## config.mk

```make
export PLATFORM = asap7
export DESIGN_NAME = param_coeff_loader
export DESIGN_NICKNAME = d
export VERILOG_FILES = /design/src/rtl/param_coeff_loader.sv
export SDC_FILE = /design/constraint.sdc
export NUM_CORES = 1
export LEC_CHECK = 0
export BUFFER_PORTS_ARGS = -buffer_cell BUFx2_ASAP7_75t_R
export CAP_MARGIN = 15
export CORE_MARGIN = 1.5
export CORE_UTILIZATION = 50
export CORNER = BC
export DETAILED_ROUTE_END_ITERATION = 12
export GPL_TIMING_DRIVEN = 1
export MAX_ROUTING_LAYER = M5
export PLACE_DENSITY = 0.86
export SLEW_MARGIN = 20
export SYNTH_ARGS = -nofsm -noshare
export SYNTH_HDL_FRONTEND = slang
export SYNTH_SLANG_ARGS = --single-unit
```

## constraint.sdc

```tcl
# times in ps, capacitances in fF
create_clock -name clk -period 160 [get_ports clk]
set_input_delay 16 -clock clk [delete_from_list [all_inputs] [get_ports clk]]
set_output_delay 16 -clock clk [all_outputs]
set_load 2 [all_outputs]
```

## src/rtl/param_coeff_loader.sv

```systemverilog
// ============================================================================
// Module      : param_coeff_loader
// Description : Walks NUM_COEFFS coefficients from an external store into the
//               FIR datapath using a load_coeff/modwait handshake. Optional
//               handshake timeout is enabled by COEFF_LOADER_TIMEOUT_EN.
// Revision    : 1.0 - initial parametrised release
// ============================================================================
`default_nettype none

module param_coeff_loader #(
    parameter int NUM_COEFFS     = 4,
    parameter int COEFF_W        = 16,
    parameter int IDX_W          = $clog2(NUM_COEFFS),
    parameter int TIMEOUT_CYCLES = 255
) (
    input  logic               clk,
    input  logic               reset,
    input  logic               new_coefficient_set,
    input  logic               modwait,
    input  logic [COEFF_W-1:0] coeff_rdata,
    output logic [IDX_W-1:0]   coeff_addr,
    output logic               load_coeff,
    output logic [IDX_W-1:0]   coefficient_num,
    output logic [COEFF_W-1:0] coeff_data,
    output logic               busy,
    output logic               done,
    output logic               err
);

    localparam logic [2:0] c_IDLE    = 3'd0;
    localparam logic [2:0] c_FETCH   = 3'd1;
    localparam logic [2:0] c_ISSUE   = 3'd2;
    localparam logic [2:0] c_WAIT_LO = 3'd3;
    localparam logic [2:0] c_DONE    = 3'd4;

    localparam logic [IDX_W-1:0] c_LAST_IDX = IDX_W'(NUM_COEFFS - 1);

    if (NUM_COEFFS < 2) begin : g_chk_num_coeffs
        $error("param_coeff_loader: NUM_COEFFS must be at least 2");
    end

    if (TIMEOUT_CYCLES < 1) begin : g_chk_timeout
        $error("param_coeff_loader: TIMEOUT_CYCLES must be at least 1");
    end

    logic [2:0]         r_state;
    logic [2:0]         w_state_nxt;
    logic [IDX_W-1:0]   r_index;
    logic               r_pending;
    logic [IDX_W-1:0]   r_coeff_num;
    logic [COEFF_W-1:0] r_coeff_data;
    logic               w_timeout;
    logic               w_start;
    logic               w_abort;

    always_comb begin
        w_state_nxt = r_state;
        case (r_state)
            c_IDLE: begin
                if (new_coefficient_set) begin
                    w_state_nxt = c_FETCH;
                end
            end
            c_FETCH: begin
                w_state_nxt = c_ISSUE;
            end
            c_ISSUE: begin
                if (modwait) begin
                    w_state_nxt = c_WAIT_LO;
                end else if (w_timeout) begin
                    w_state_nxt = c_IDLE;
                end
            end
            c_WAIT_LO: begin
                if (!modwait) begin
                    w_state_nxt = (r_index == c_LAST_IDX) ? c_DONE : c_FETCH;
                end else if (w_timeout) begin
                    w_state_nxt = c_IDLE;
                end
            end
            c_DONE: begin
                // A request seen in the DONE cycle itself also restarts, so
                // it is never lost between pending capture and IDLE.
                w_state_nxt = (r_pending || new_coefficient_set) ? c_FETCH : c_IDLE;
            end
            default: begin
                w_state_nxt = c_IDLE;
            end
        endcase
    end

    assign w_start = ((r_state == c_IDLE) || (r_state == c_DONE)) &&
                     (w_state_nxt == c_FETCH);
    assign w_abort = w_timeout && (w_state_nxt == c_IDLE);

    always_ff @(posedge clk) begin
        if (reset) begin
            r_state      <= c_IDLE;
            r_index      <= '0;
            r_pending    <= 1'b0;
            r_coeff_num  <= '0;
            r_coeff_data <= '0;
        end else begin
            r_state <= w_state_nxt;

            if (w_start || w_abort) begin
                r_pending <= 1'b0;
            end else if (new_coefficient_set && (r_state != c_IDLE)) begin
                r_pending <= 1'b1;
            end

            if (w_start) begin
                r_index <= '0;
            end else if ((r_state == c_WAIT_LO) && !modwait && (r_index != c_LAST_IDX)) begin
                r_index <= r_index + IDX_W'(1);
            end

            if (r_state == c_FETCH) begin
                r_coeff_data <= coeff_rdata;
                r_coeff_num  <= r_index;
            end
        end
    end

`ifdef COEFF_LOADER_TIMEOUT_EN
    localparam int c_TMO_W = $clog2(TIMEOUT_CYCLES + 1);
    localparam logic [c_TMO_W-1:0] c_TMO_LAST = c_TMO_W'(TIMEOUT_CYCLES - 1);

    logic [c_TMO_W-1:0] r_tmo_cnt;
    logic               r_err;

    // Counter restarts on every state change, so it measures dwell time in
    // the current handshake phase only.
    always_ff @(posedge clk) begin
        if (reset || (r_state != w_state_nxt)) begin
            r_tmo_cnt <= '0;
        end else if ((r_state == c_ISSUE) || (r_state == c_WAIT_LO)) begin
            r_tmo_cnt <= r_tmo_cnt + c_TMO_W'(1);
        end
    end

    assign w_timeout = ((r_state == c_ISSUE) || (r_state == c_WAIT_LO)) &&
                       (r_tmo_cnt == c_TMO_LAST);

    always_ff @(posedge clk) begin
        if (reset) begin
            r_err <= 1'b0;
        end else if ((r_state == c_IDLE) && new_coefficient_set) begin
            r_err <= 1'b0;
        end else if (w_abort) begin
            r_err <= 1'b1;
        end
    end

    assign err = r_err;
`else
    assign w_timeout = 1'b0;
    assign err       = 1'b0;
`endif

    assign coeff_addr      = r_index;
    assign coefficient_num = r_coeff_num;
    assign coeff_data      = r_coeff_data;
    assign load_coeff      = (r_state == c_ISSUE);
    assign busy            = (r_state != c_IDLE);
    assign done            = (r_state == c_DONE);

endmodule

`default_nettype wire
```

==> results of run 1 <==
[registers in the layout, summed over array words and instances (netlist names)]
name,cells
coeff_addr,2
r_pending,1
coeff_data,16
coefficient_num,2
r_state,3
[worst min path at each step]
stage / from / end
floorplan: reset / r_state[0]
global placement: reset / r_state[0]
detailed placement: reset / r_state[0]
CTS: new_coefficient_set / r_pending
global route: new_coefficient_set / r_pending
finish: new_coefficient_set / r_pending
[power breakdown]
group	leakage [nW]	internal (mW)	switching [mW]	total [mW]
clock network	0.217	0.0407	0.0702	0.111
logic	9.57	0.0882	0.0821	0.170
registers	3.95	0.261	0.00824	0.269
total	13.7	0.390	0.161	0.550
[layout by cell type (no fill, tap or decap), types with 3 or more instances in the layout]
cell type and n:
OR4x1 18, AND3x1 3, BUFx3 12, INVx1 22
BUFx2 46, OA211x2 19, OR2x2 3, AND4x1 3
DFFHQNx1 23, BUFx6f 3
[metrics by stage]
| step | hold WS (ps) | power (mW) | setup TNS (ps) |
|---|---|---|---|
| 2_1_floorplan | 11.0 | 0.387 | 0 |
| 3_3_place_gp | 26.7 | 0.420 | 0 |
| 3_5_place_dp | 27.2 | 0.421 | 0 |
| 4_1_cts | 2.28 | 0.535 | 0 |
| 5_1_grt | 1.61 | 0.566 | -7.17 |
| 6_report | 2.26 | 0.550 | -0.624 |
[critical path: stages (launching register included)]
cell      delay [ps]
DFFHQNx2          52
BUFx6f            18
BUFx3             14
INVx2             10
AND3x4            29
OA211x2           24
[cells by family (layout without fill, tap and decap cells)]
family	count (synthesis)	count (layout)	share of synthesized area
DFF	24	24	0.437
and+or+nand+nor	35	35	0.219
AOI/OAI and AO/OA	24	24	0.182
buffers and inverters	37	89	0.159
other	1	1	0.00273
[per-layer routing]
metal,vias to the layer above,track usage,share of wire
M7,-,-,0
M6,0,-,0
M5,0,0.0387,0.095
M4,37,0.0199,0.074
M3,85,0.106,0.45
M2,680,0.118,0.37
M1,524,-,-
[layout make-up]
| type | instances | share of cell area |
|---|---|---|
| flip-flops and latches | 24 | 0.331 |
| tie cells | 1 | 0.00207 |
| well taps | 40 | 0.0551 |
| repair buffers | 58 | 0.218 |
| multi-input cells | 59 | 0.312 |
| repair inverters | 1 | 0.00413 |
| inverters | 26 | 0.0613 |
| clock buffers | 4 | 0.0158 |
[timing repair]
action                                 in CTS  in global routing
setup buffers                               5                  4
resized for setup                           5                  7
hold buffers                                3                  0
setup endpoints to repair                   2                  3
endpoints found under the hold margin       1                  0
cloned                                      0                  2
pin swaps                                   0                  0
==> out/metrics.csv, run 1 <==
metric,value,unit
grt_use_total,0.0746,
routedWlPerCell,1.77,um
final_antenna_net_count,0,
worstSetupPathType,reg -> reg,
dp_worst_setup_slack,16.3,ps
yosysMostFrequentCell,DFFHQNx1,
routed_wl,377,um
numCtsBuffers,3,
dr_total_vias,1326,
synthArstFlopShare,0,
drt_iter0_markers,35,
crit_end,coeff_data[3],
cts_max_level,1,
worst_slack,-0.255,ps
peakVddDrop,13.6,mV
yosys_warnings,1,
reg2reg_depth,5,
core_area,30.3,sq um
required,188,ps
multiInputGateArea,6.60,sq um
synth.distinct_cells,26,
die_x,8.66,um
regArea,7.01,sq um
syn_area,16.0,sq um
drive_gt1_frac,0.543,
dpl_cell_area,19.2,sq um
stdcell_area,21.2,sq um
dieArea,75.0,sq um
drv_slew,0,
cp.arrival,189,ps
min_path_cells,4,
place.gp.congestion,0.551,
hpwlAfterDp,255,um
maxCapViolations,0,
synth.yosys.seq_area_share,0.437,
syn_to_final_growth,32.1,%
pin_count,44,
p_leak,13.7,nW
insertion_delay,36,ps
placed_cells_incl_taps,195,
grt_max_degree,24,
synth_area_leaders,"DFFHQNx1, OA211x2, OR4x1",
status,finished with violations,
worstHoldPathType,in -> reg,
violations,setup timing,
cts_sinks,24,
die_h,8.66,um
rows,20,
dr_wl_m3,171,um
synthCells,121,
ff2ff_setup_slack,-0.3,ps
fin_crit_sh,1.00,
clock.fmax,6.24,GHz
rr_startpoint,r_state[0],
firstDrtPassIters,2,
synth_commonest_cells,"DFFHQNx1, INVx1, OA211x2",
drc_errors,0,
fin_util,0.698,
netlist.area_leader.share,0.437,
path_clk_slew,30,ps
max-clock-path-buffers,2,
cts_tree,built,
p_per_area,26000,nW/um^2
setup_viol,3,
final_cells,213,
rsz0062_at_grt,yes,
grt_pass1_vias,1265,
nets,194,
synth_top_area_cell,DFFHQNx1,
fillers,152,
initial_core_util,0.528,
clock_skew,2.75,ps
min_period,160,ps
crit_path_start,r_state[0],
slew_headroom,0.703,
diodes,0,
finalHoldViolCount,0,
syn_avg_cell_area,0.132,sq um
synth_ff_type,DFFHQNx1,
synth-seq-cells,24,
wl_m2,140,um
route.m4.wl,28,um
grt_pass1_wl,568,um
post_drt_via_cell_ratio,6.23,
cts.root.buffer_cell,BUFx2,
tightest_slew,94.9,ps
overflow,0,
critPathLaunchType,flip-flop,
r2r-end,coeff_data[3],
path_max_fanout,18,
crit_path_end_kind,flip-flop,
io_buffers,42,
synth_fp_nets,141,
No activity file was read; power rests on OpenSTA's default activity.
==> run 2, diff against run 1 <==
--- a/config.mk
+++ b/config.mk
@@ -8,12 +8,12 @@
 export BUFFER_PORTS_ARGS = -buffer_cell BUFx2_ASAP7_75t_R
 export CAP_MARGIN = 15
 export CORE_MARGIN = 1.5
-export CORE_UTILIZATION = 50
+export CORE_UTILIZATION = 54
 export CORNER = BC
 export DETAILED_ROUTE_END_ITERATION = 12
 export GPL_TIMING_DRIVEN = 1
 export MAX_ROUTING_LAYER = M5
-export PLACE_DENSITY = 0.86
+export PLACE_DENSITY = 0.91
 export SLEW_MARGIN = 20
 export SYNTH_ARGS = -nofsm -noshare
 export SYNTH_HDL_FRONTEND = slang
==> constraint.sdc (replaced) <==
# times in ps, capacitances in fF
create_clock -name clk -period 190 [get_ports clk]
set_input_delay 19 -clock clk [delete_from_list [all_inputs] [get_ports clk]]
set_output_delay 19 -clock clk [all_outputs]
set_load 2 [all_outputs]
==> run 2 against run 1 <==
The flow now finishes without violations. Critical path depth is 2 lower. Combinational power fell by 30%. Setup slack improved by 8.6 ps. First-iteration DRC count down 40%. Non-clock buffer count decreased by 12. Critical path type is now reg -> out.
==> out/metrics.csv, run 2 (synthesized netlist as in run 1, its figures left out) <==
metric,value,unit
status,"complete, no violations",
largest_reg_flops,16,
nets,181,
clock.fmax,5.51,GHz
dieArea,71.4,sq um
critPathTopFamily,flip-flops,
cts_sinks,24,
required,171,ps
die_x,8.45,um
cts.root.buffer_cell,BUFx2,
routedWlPerCell,1.74,um
grt_pass1_wl,532,um
route.m4.wl,28,um
dp_worst_setup_slack,34.9,ps
crit_path_end_kind,output pin,
path_clk_slew,29,ps
slew_headroom,0.712,
finalHoldViolCount,0,
drive_gt1_frac,0.478,
min_period,182,ps
core_area,27.7,sq um
final_cells,197,
pin_count,44,
layout_commonest_cell,BUFx2,
grt_use_total,0.0764,
peakVddDrop,11.1,mV
slowest_stage,DFFHQNx1,
placed_cells_incl_taps,192,
rows,19,
stdcell_area,19.5,sq um
highest_layer,M5,
tightest_slew,92.1,ps
critPathLaunchType,flip-flop,
dpl_cell_area,19.1,sq um
final_cell_mix,"BUFx2, DFFHQNx1, INVx1",
die_h,8.45,um
hpwlAfterDp,266,um
drt_iter0_markers,21,
path_max_fanout,19,
drv_slew,0,
io_buffers,42,
wl_m2,123,um
max-clock-path-buffers,2,
overflow,0,
cp_num_buf_inv,2,
post_drt_via_cell_ratio,6.41,
p_per_area,21900,nW/um^2
numCtsBuffers,3,
worst_slack,8.37,ps
place.gp.congestion,0.594,
cp.arrival,163,ps
syn_to_final_growth,21.5,%
drc_errors,0,
dr_wl_m3,166,um
worstSetupPathType,reg -> out,
slowest_delay,71,ps
firstDrtPassIters,2,
worstHoldPathType,in -> reg,
rsz0062_at_grt,no,
critical_path.cell_chain,"INVx8, AND3x1, BUFx2",
maxCapViolations,0,
dr_total_vias,1263,
grt_max_degree,24,
p_leak,11.7,nW
clock_skew,2.37,ps
routed_wl,343,um
final_antenna_net_count,0,
initial_core_util,0.578,
fin_crit_sh,0.956,
cts_setup_buffers,0,
setup_viol,0,
diodes,0,
setup_tns,0,ps
insertion_delay,35,ps
cts_max_level,1,
grt_pass1_vias,1213,
cts_tree,built,
[run 2: path summary, 6_finish.rpt]
path                            cells past startpoint           startpoint         end  slack [ps]
worst max-delay path                                3           r_state[1]  load_coeff           8
worst min-delay path                                4  new_coefficient_set   r_pending           7
worst max register to register                      4           r_state[2]  r_state[0]          36
worst min register to register                      2            r_pending   r_pending          47
[run 2: through the flow]
step / power [mW] / util / hold slack (ps)
6_report: 0.427 / 0.703 / 6.95
5_1_grt: 0.438 / 0.703 / 6.45
4_1_cts: 0.427 / 0.703 / 6.43
3_5_place_dp: 0.356 / 0.689 / 29.4
3_3_place_gp: 0.354 / 0.689 / 29.4
2_1_floorplan: 0.326 / - / 14.0
[run 2: layout make-up]
class / count / area (sq um)
Fill cell: 148 / 8.24
Sequential cell: 24 / 7.00
Tap cell: 38 / 1.11
Inverter: 26 / 1.28
Multi-Input combinational cell: 59 / 6.43
Clock buffer: 3 / 0.219
Tie cell: 1 / 0.0437
Timing Repair Buffer: 46 / 3.38
[run 2: routing by layer]
layer  global-route usage  vias up
M3                  0.117       95
M7                      -        -
M1                      -      497
M5                 0.0246        0
M2                  0.121      640
M6                      -        0
M4                 0.0242       31
[run 2: tightest hold or removal path, stage by stage]
cell and delay [ps]:
BUFx2 11, INVx1 8, OAI21x1 6, AND3x1 12
[run 2: what timing repair did]
| item | 4_1_cts | 5_1_grt |
|---|---|---|
| endpoints found under the hold margin | 1 | 0 |
| resized for setup | 0 | 0 |
| hold buffers | 2 | 0 |
[run 2: power breakdown]
group / internal [mW] / switching (mW) / total (mW)
sequential: 0.219 / 0.0108 / 0.230
combinational: 0.0598 / 0.0596 / 0.119
clock: 0.0218 / 0.0554 / 0.0772
==> run 3, diff against run 2 <==
--- a/config.mk
+++ b/config.mk
@@ -5,15 +5,16 @@
 export SDC_FILE = /design/constraint.sdc
 export NUM_CORES = 1
 export LEC_CHECK = 0
-export BUFFER_PORTS_ARGS = -buffer_cell BUFx2_ASAP7_75t_R
+export BUFFER_PORTS_ARGS = -buffer_cell BUFx4_ASAP7_75t_R
 export CAP_MARGIN = 15
 export CORE_MARGIN = 1.5
-export CORE_UTILIZATION = 54
+export CORE_UTILIZATION = 46
 export CORNER = BC
 export DETAILED_ROUTE_END_ITERATION = 12
 export GPL_TIMING_DRIVEN = 1
 export MAX_ROUTING_LAYER = M5
-export PLACE_DENSITY = 0.91
+export PLACE_DENSITY = 0.81
+export SETUP_SLACK_MARGIN = 5.0
 export SLEW_MARGIN = 20
 export SYNTH_ARGS = -nofsm -noshare
 export SYNTH_HDL_FRONTEND = slang
==> run 3 against run 2 <==
Sequential share of layout area shrank 2.3 points. Critical path depth is the same. Final cell count grew 2.0%. Combinational power grew 12%. Routed wire length grew 0.87%. Power grew 7.6%. First-iteration DRC count grew 57%. Clock-buffer cell count grew 1. Die area grew 11%. Setup slack gained 1.2 ps. Flip-flop and latch count is the same. Hold slack lost 4.6 ps. Critical endpoint unchanged. Largest cell class unchanged. Highest routed layer unchanged.
==> out/metrics.csv, run 3 (synthesized netlist as in run 1, its figures left out) <==
metric,value,unit
status,"complete, no violations",
p_total,0.459,mW
cts_tree,built,
p_comb_frac,0.289,
io_buffers,42,
finalHoldViolCount,0,
grt_use_total,0.0714,
initial_core_util,0.480,
dpl_cell_area,20.4,sq um
core_area,33.4,sq um
drv_slew,0,
m2_usage,0.114,
worstSetupPathType,reg -> out,
maxCapViolations,0,
worst_slack,9.57,ps
layout_commonest_cell,BUFx4,
die_h,8.90,um
routed_wl,346,um
hpwlAfterDp,262,um
drive_gt1_frac,0.491,
critical_path.cell_chain,"INVx8, AND3x1, BUFx4",
routedWlPerCell,1.72,um
slew_headroom,0.699,
p_leak,13.1,nW
stdcell_area,20.9,sq um
cts_max_level,1,
firstDrtPassIters,3,
path_max_fanout,19,
placed_cells_incl_taps,195,
reg2reg_depth,3,
path_clk_slew,31,ps
rows,21,
gr-usage-m3,0.102,
crit_path_end_kind,output pin,
slowest_delay,66,ps
numCtsBuffers,3,
grt-busiest-layer,M2,
nets,180,
critPathLaunchType,flip-flop,
internal_power,0.330,mW
cp.arrival,161,ps
cts.root.buffer_cell,BUFx2,
min_path_cells,3,
fin_crit_sh,0.950,
grt_pass1_vias,1253,
post_drt_via_cell_ratio,6.12,
grt_max_degree,24,
drt_iter0_markers,33,
largest_reg_flops,16,
peakVddDrop,11.5,mV
setup_tns,0,ps
seq_power_share,0.505,
dr_total_vias,1231,
rr_startpoint,r_state[2],
dp_worst_setup_slack,33.8,ps
rsz0062_at_grt,no,
slowest_stage,DFFHQNx2,
max-clock-path-buffers,2,
cts_sinks,24,
place.gp.congestion,0.566,
drc_errors,0,
setup_viol,0,
cts_setup_buffers,0,
required,171,ps
die_x,8.90,um
worst_hold_startpoint,reset,
grt_pass1_wl,558,um
min_period,180,ps
diodes,0,
insertion_delay,37,ps
switching_share,0.283,
syn_to_final_growth,30.2,%
clkPwrFrac,0.206,
final_cells,201,
p_per_area,22000,nW/um^2
fillers,187,
m4_usage,0.0273,
clock.fmax,5.54,GHz
r2r-end,coefficient_num[1],
final_cell_mix,"BUFx4, INVx1, DFFHQNx1",
overflow,0,
dieArea,79.2,sq um
final_antenna_net_count,0,
pin_count,44,
whs_endpoint,r_state[0],
switchingPower,0.130,mW
ff2ff_setup_slack,35,ps
worstHoldPathType,in -> reg,
tightest_slew,96.2,ps
clock_skew,3.26,ps
[run 3: cell types whose count changed in the layout (fill, tap and decap cells not counted)]
| cell | previous run | this run |
|---|---|---|
| BUFx3 | 2 | 1 |
| BUFx2 | 47 | 5 |
| DFFHQNx1 | 24 | 22 |
| BUFx4 | 0 | 42 |
| BUFx4f | 0 | 1 |
| DFFHQNx2 | 0 | 2 |
[run 3: timing repair]
action / in CTS / in global routing
resized for setup: 1 / 1
endpoints found under the setup margin: 2 / 2
hold buffers: 1 / 1
endpoints found under the hold margin: 1 / 1
gates cloned: 0 / 0
[run 3: area by class of cell]
cell class                 instances  area [sq um]  share of cell area
clock buffer                       4         0.335              0.0161
inverter                          26          1.28              0.0615
multi-input combinational         59          6.43               0.308
sequential                        24          7.03               0.337
tap                               42          1.22              0.0587
tie                                1        0.0437             0.00210
timing repair buffer              45          4.52               0.217
[run 3: worst max path at each step]
stage | startpoint | endpoint | cells after the start
floorplan | r_state[0] | coeff_data[3] | 4
global placement | r_state[0] | coeff_data[10] | 3
detailed placement | r_state[0] | coeff_data[12] | 3
CTS | r_state[0] | done | 3
global route | r_state[1] | load_coeff | 3
finish | r_state[1] | load_coeff | 3
[run 3: power by group through the flow]
stage	combinational, mW	clock (mW)	sequential, mW
2_1_floorplan	0.0920	0	0.234
3_3_place_gp	0.132	0	0.239
3_5_place_dp	0.133	0	0.239
4_1_cts	0.133	0.0943	0.232
5_1_grt	0.139	0.0981	0.233
6_report	0.133	0.0946	0.232
[run 3: per-stage QoR]
step	utilization	hold slack (ps)
final	0.625	2.32
after global routing	0.625	1.80
after CTS	0.623	0.134
after detailed placement	0.610	32.7
after global placement	0.610	32.5
after floorplan	-	14.0
[run 3: worst max-delay path: cells and delay by family, from the launching register on]
| family | cells | cell delay (ps) |
|---|---|---|
| simple gates | 1 | 19 |
| flops | 1 | 66 |
| buf+inv | 2 | 35 |
[run 3: per-layer routing]
metal | vias to the layer above | wire, um
M3 | 83 | 156
M5 | 0 | 28
M7 | - | 0
M6 | 0 | 0
M1 | 496 | -
M4 | 34 | 32
M2 | 618 | 129
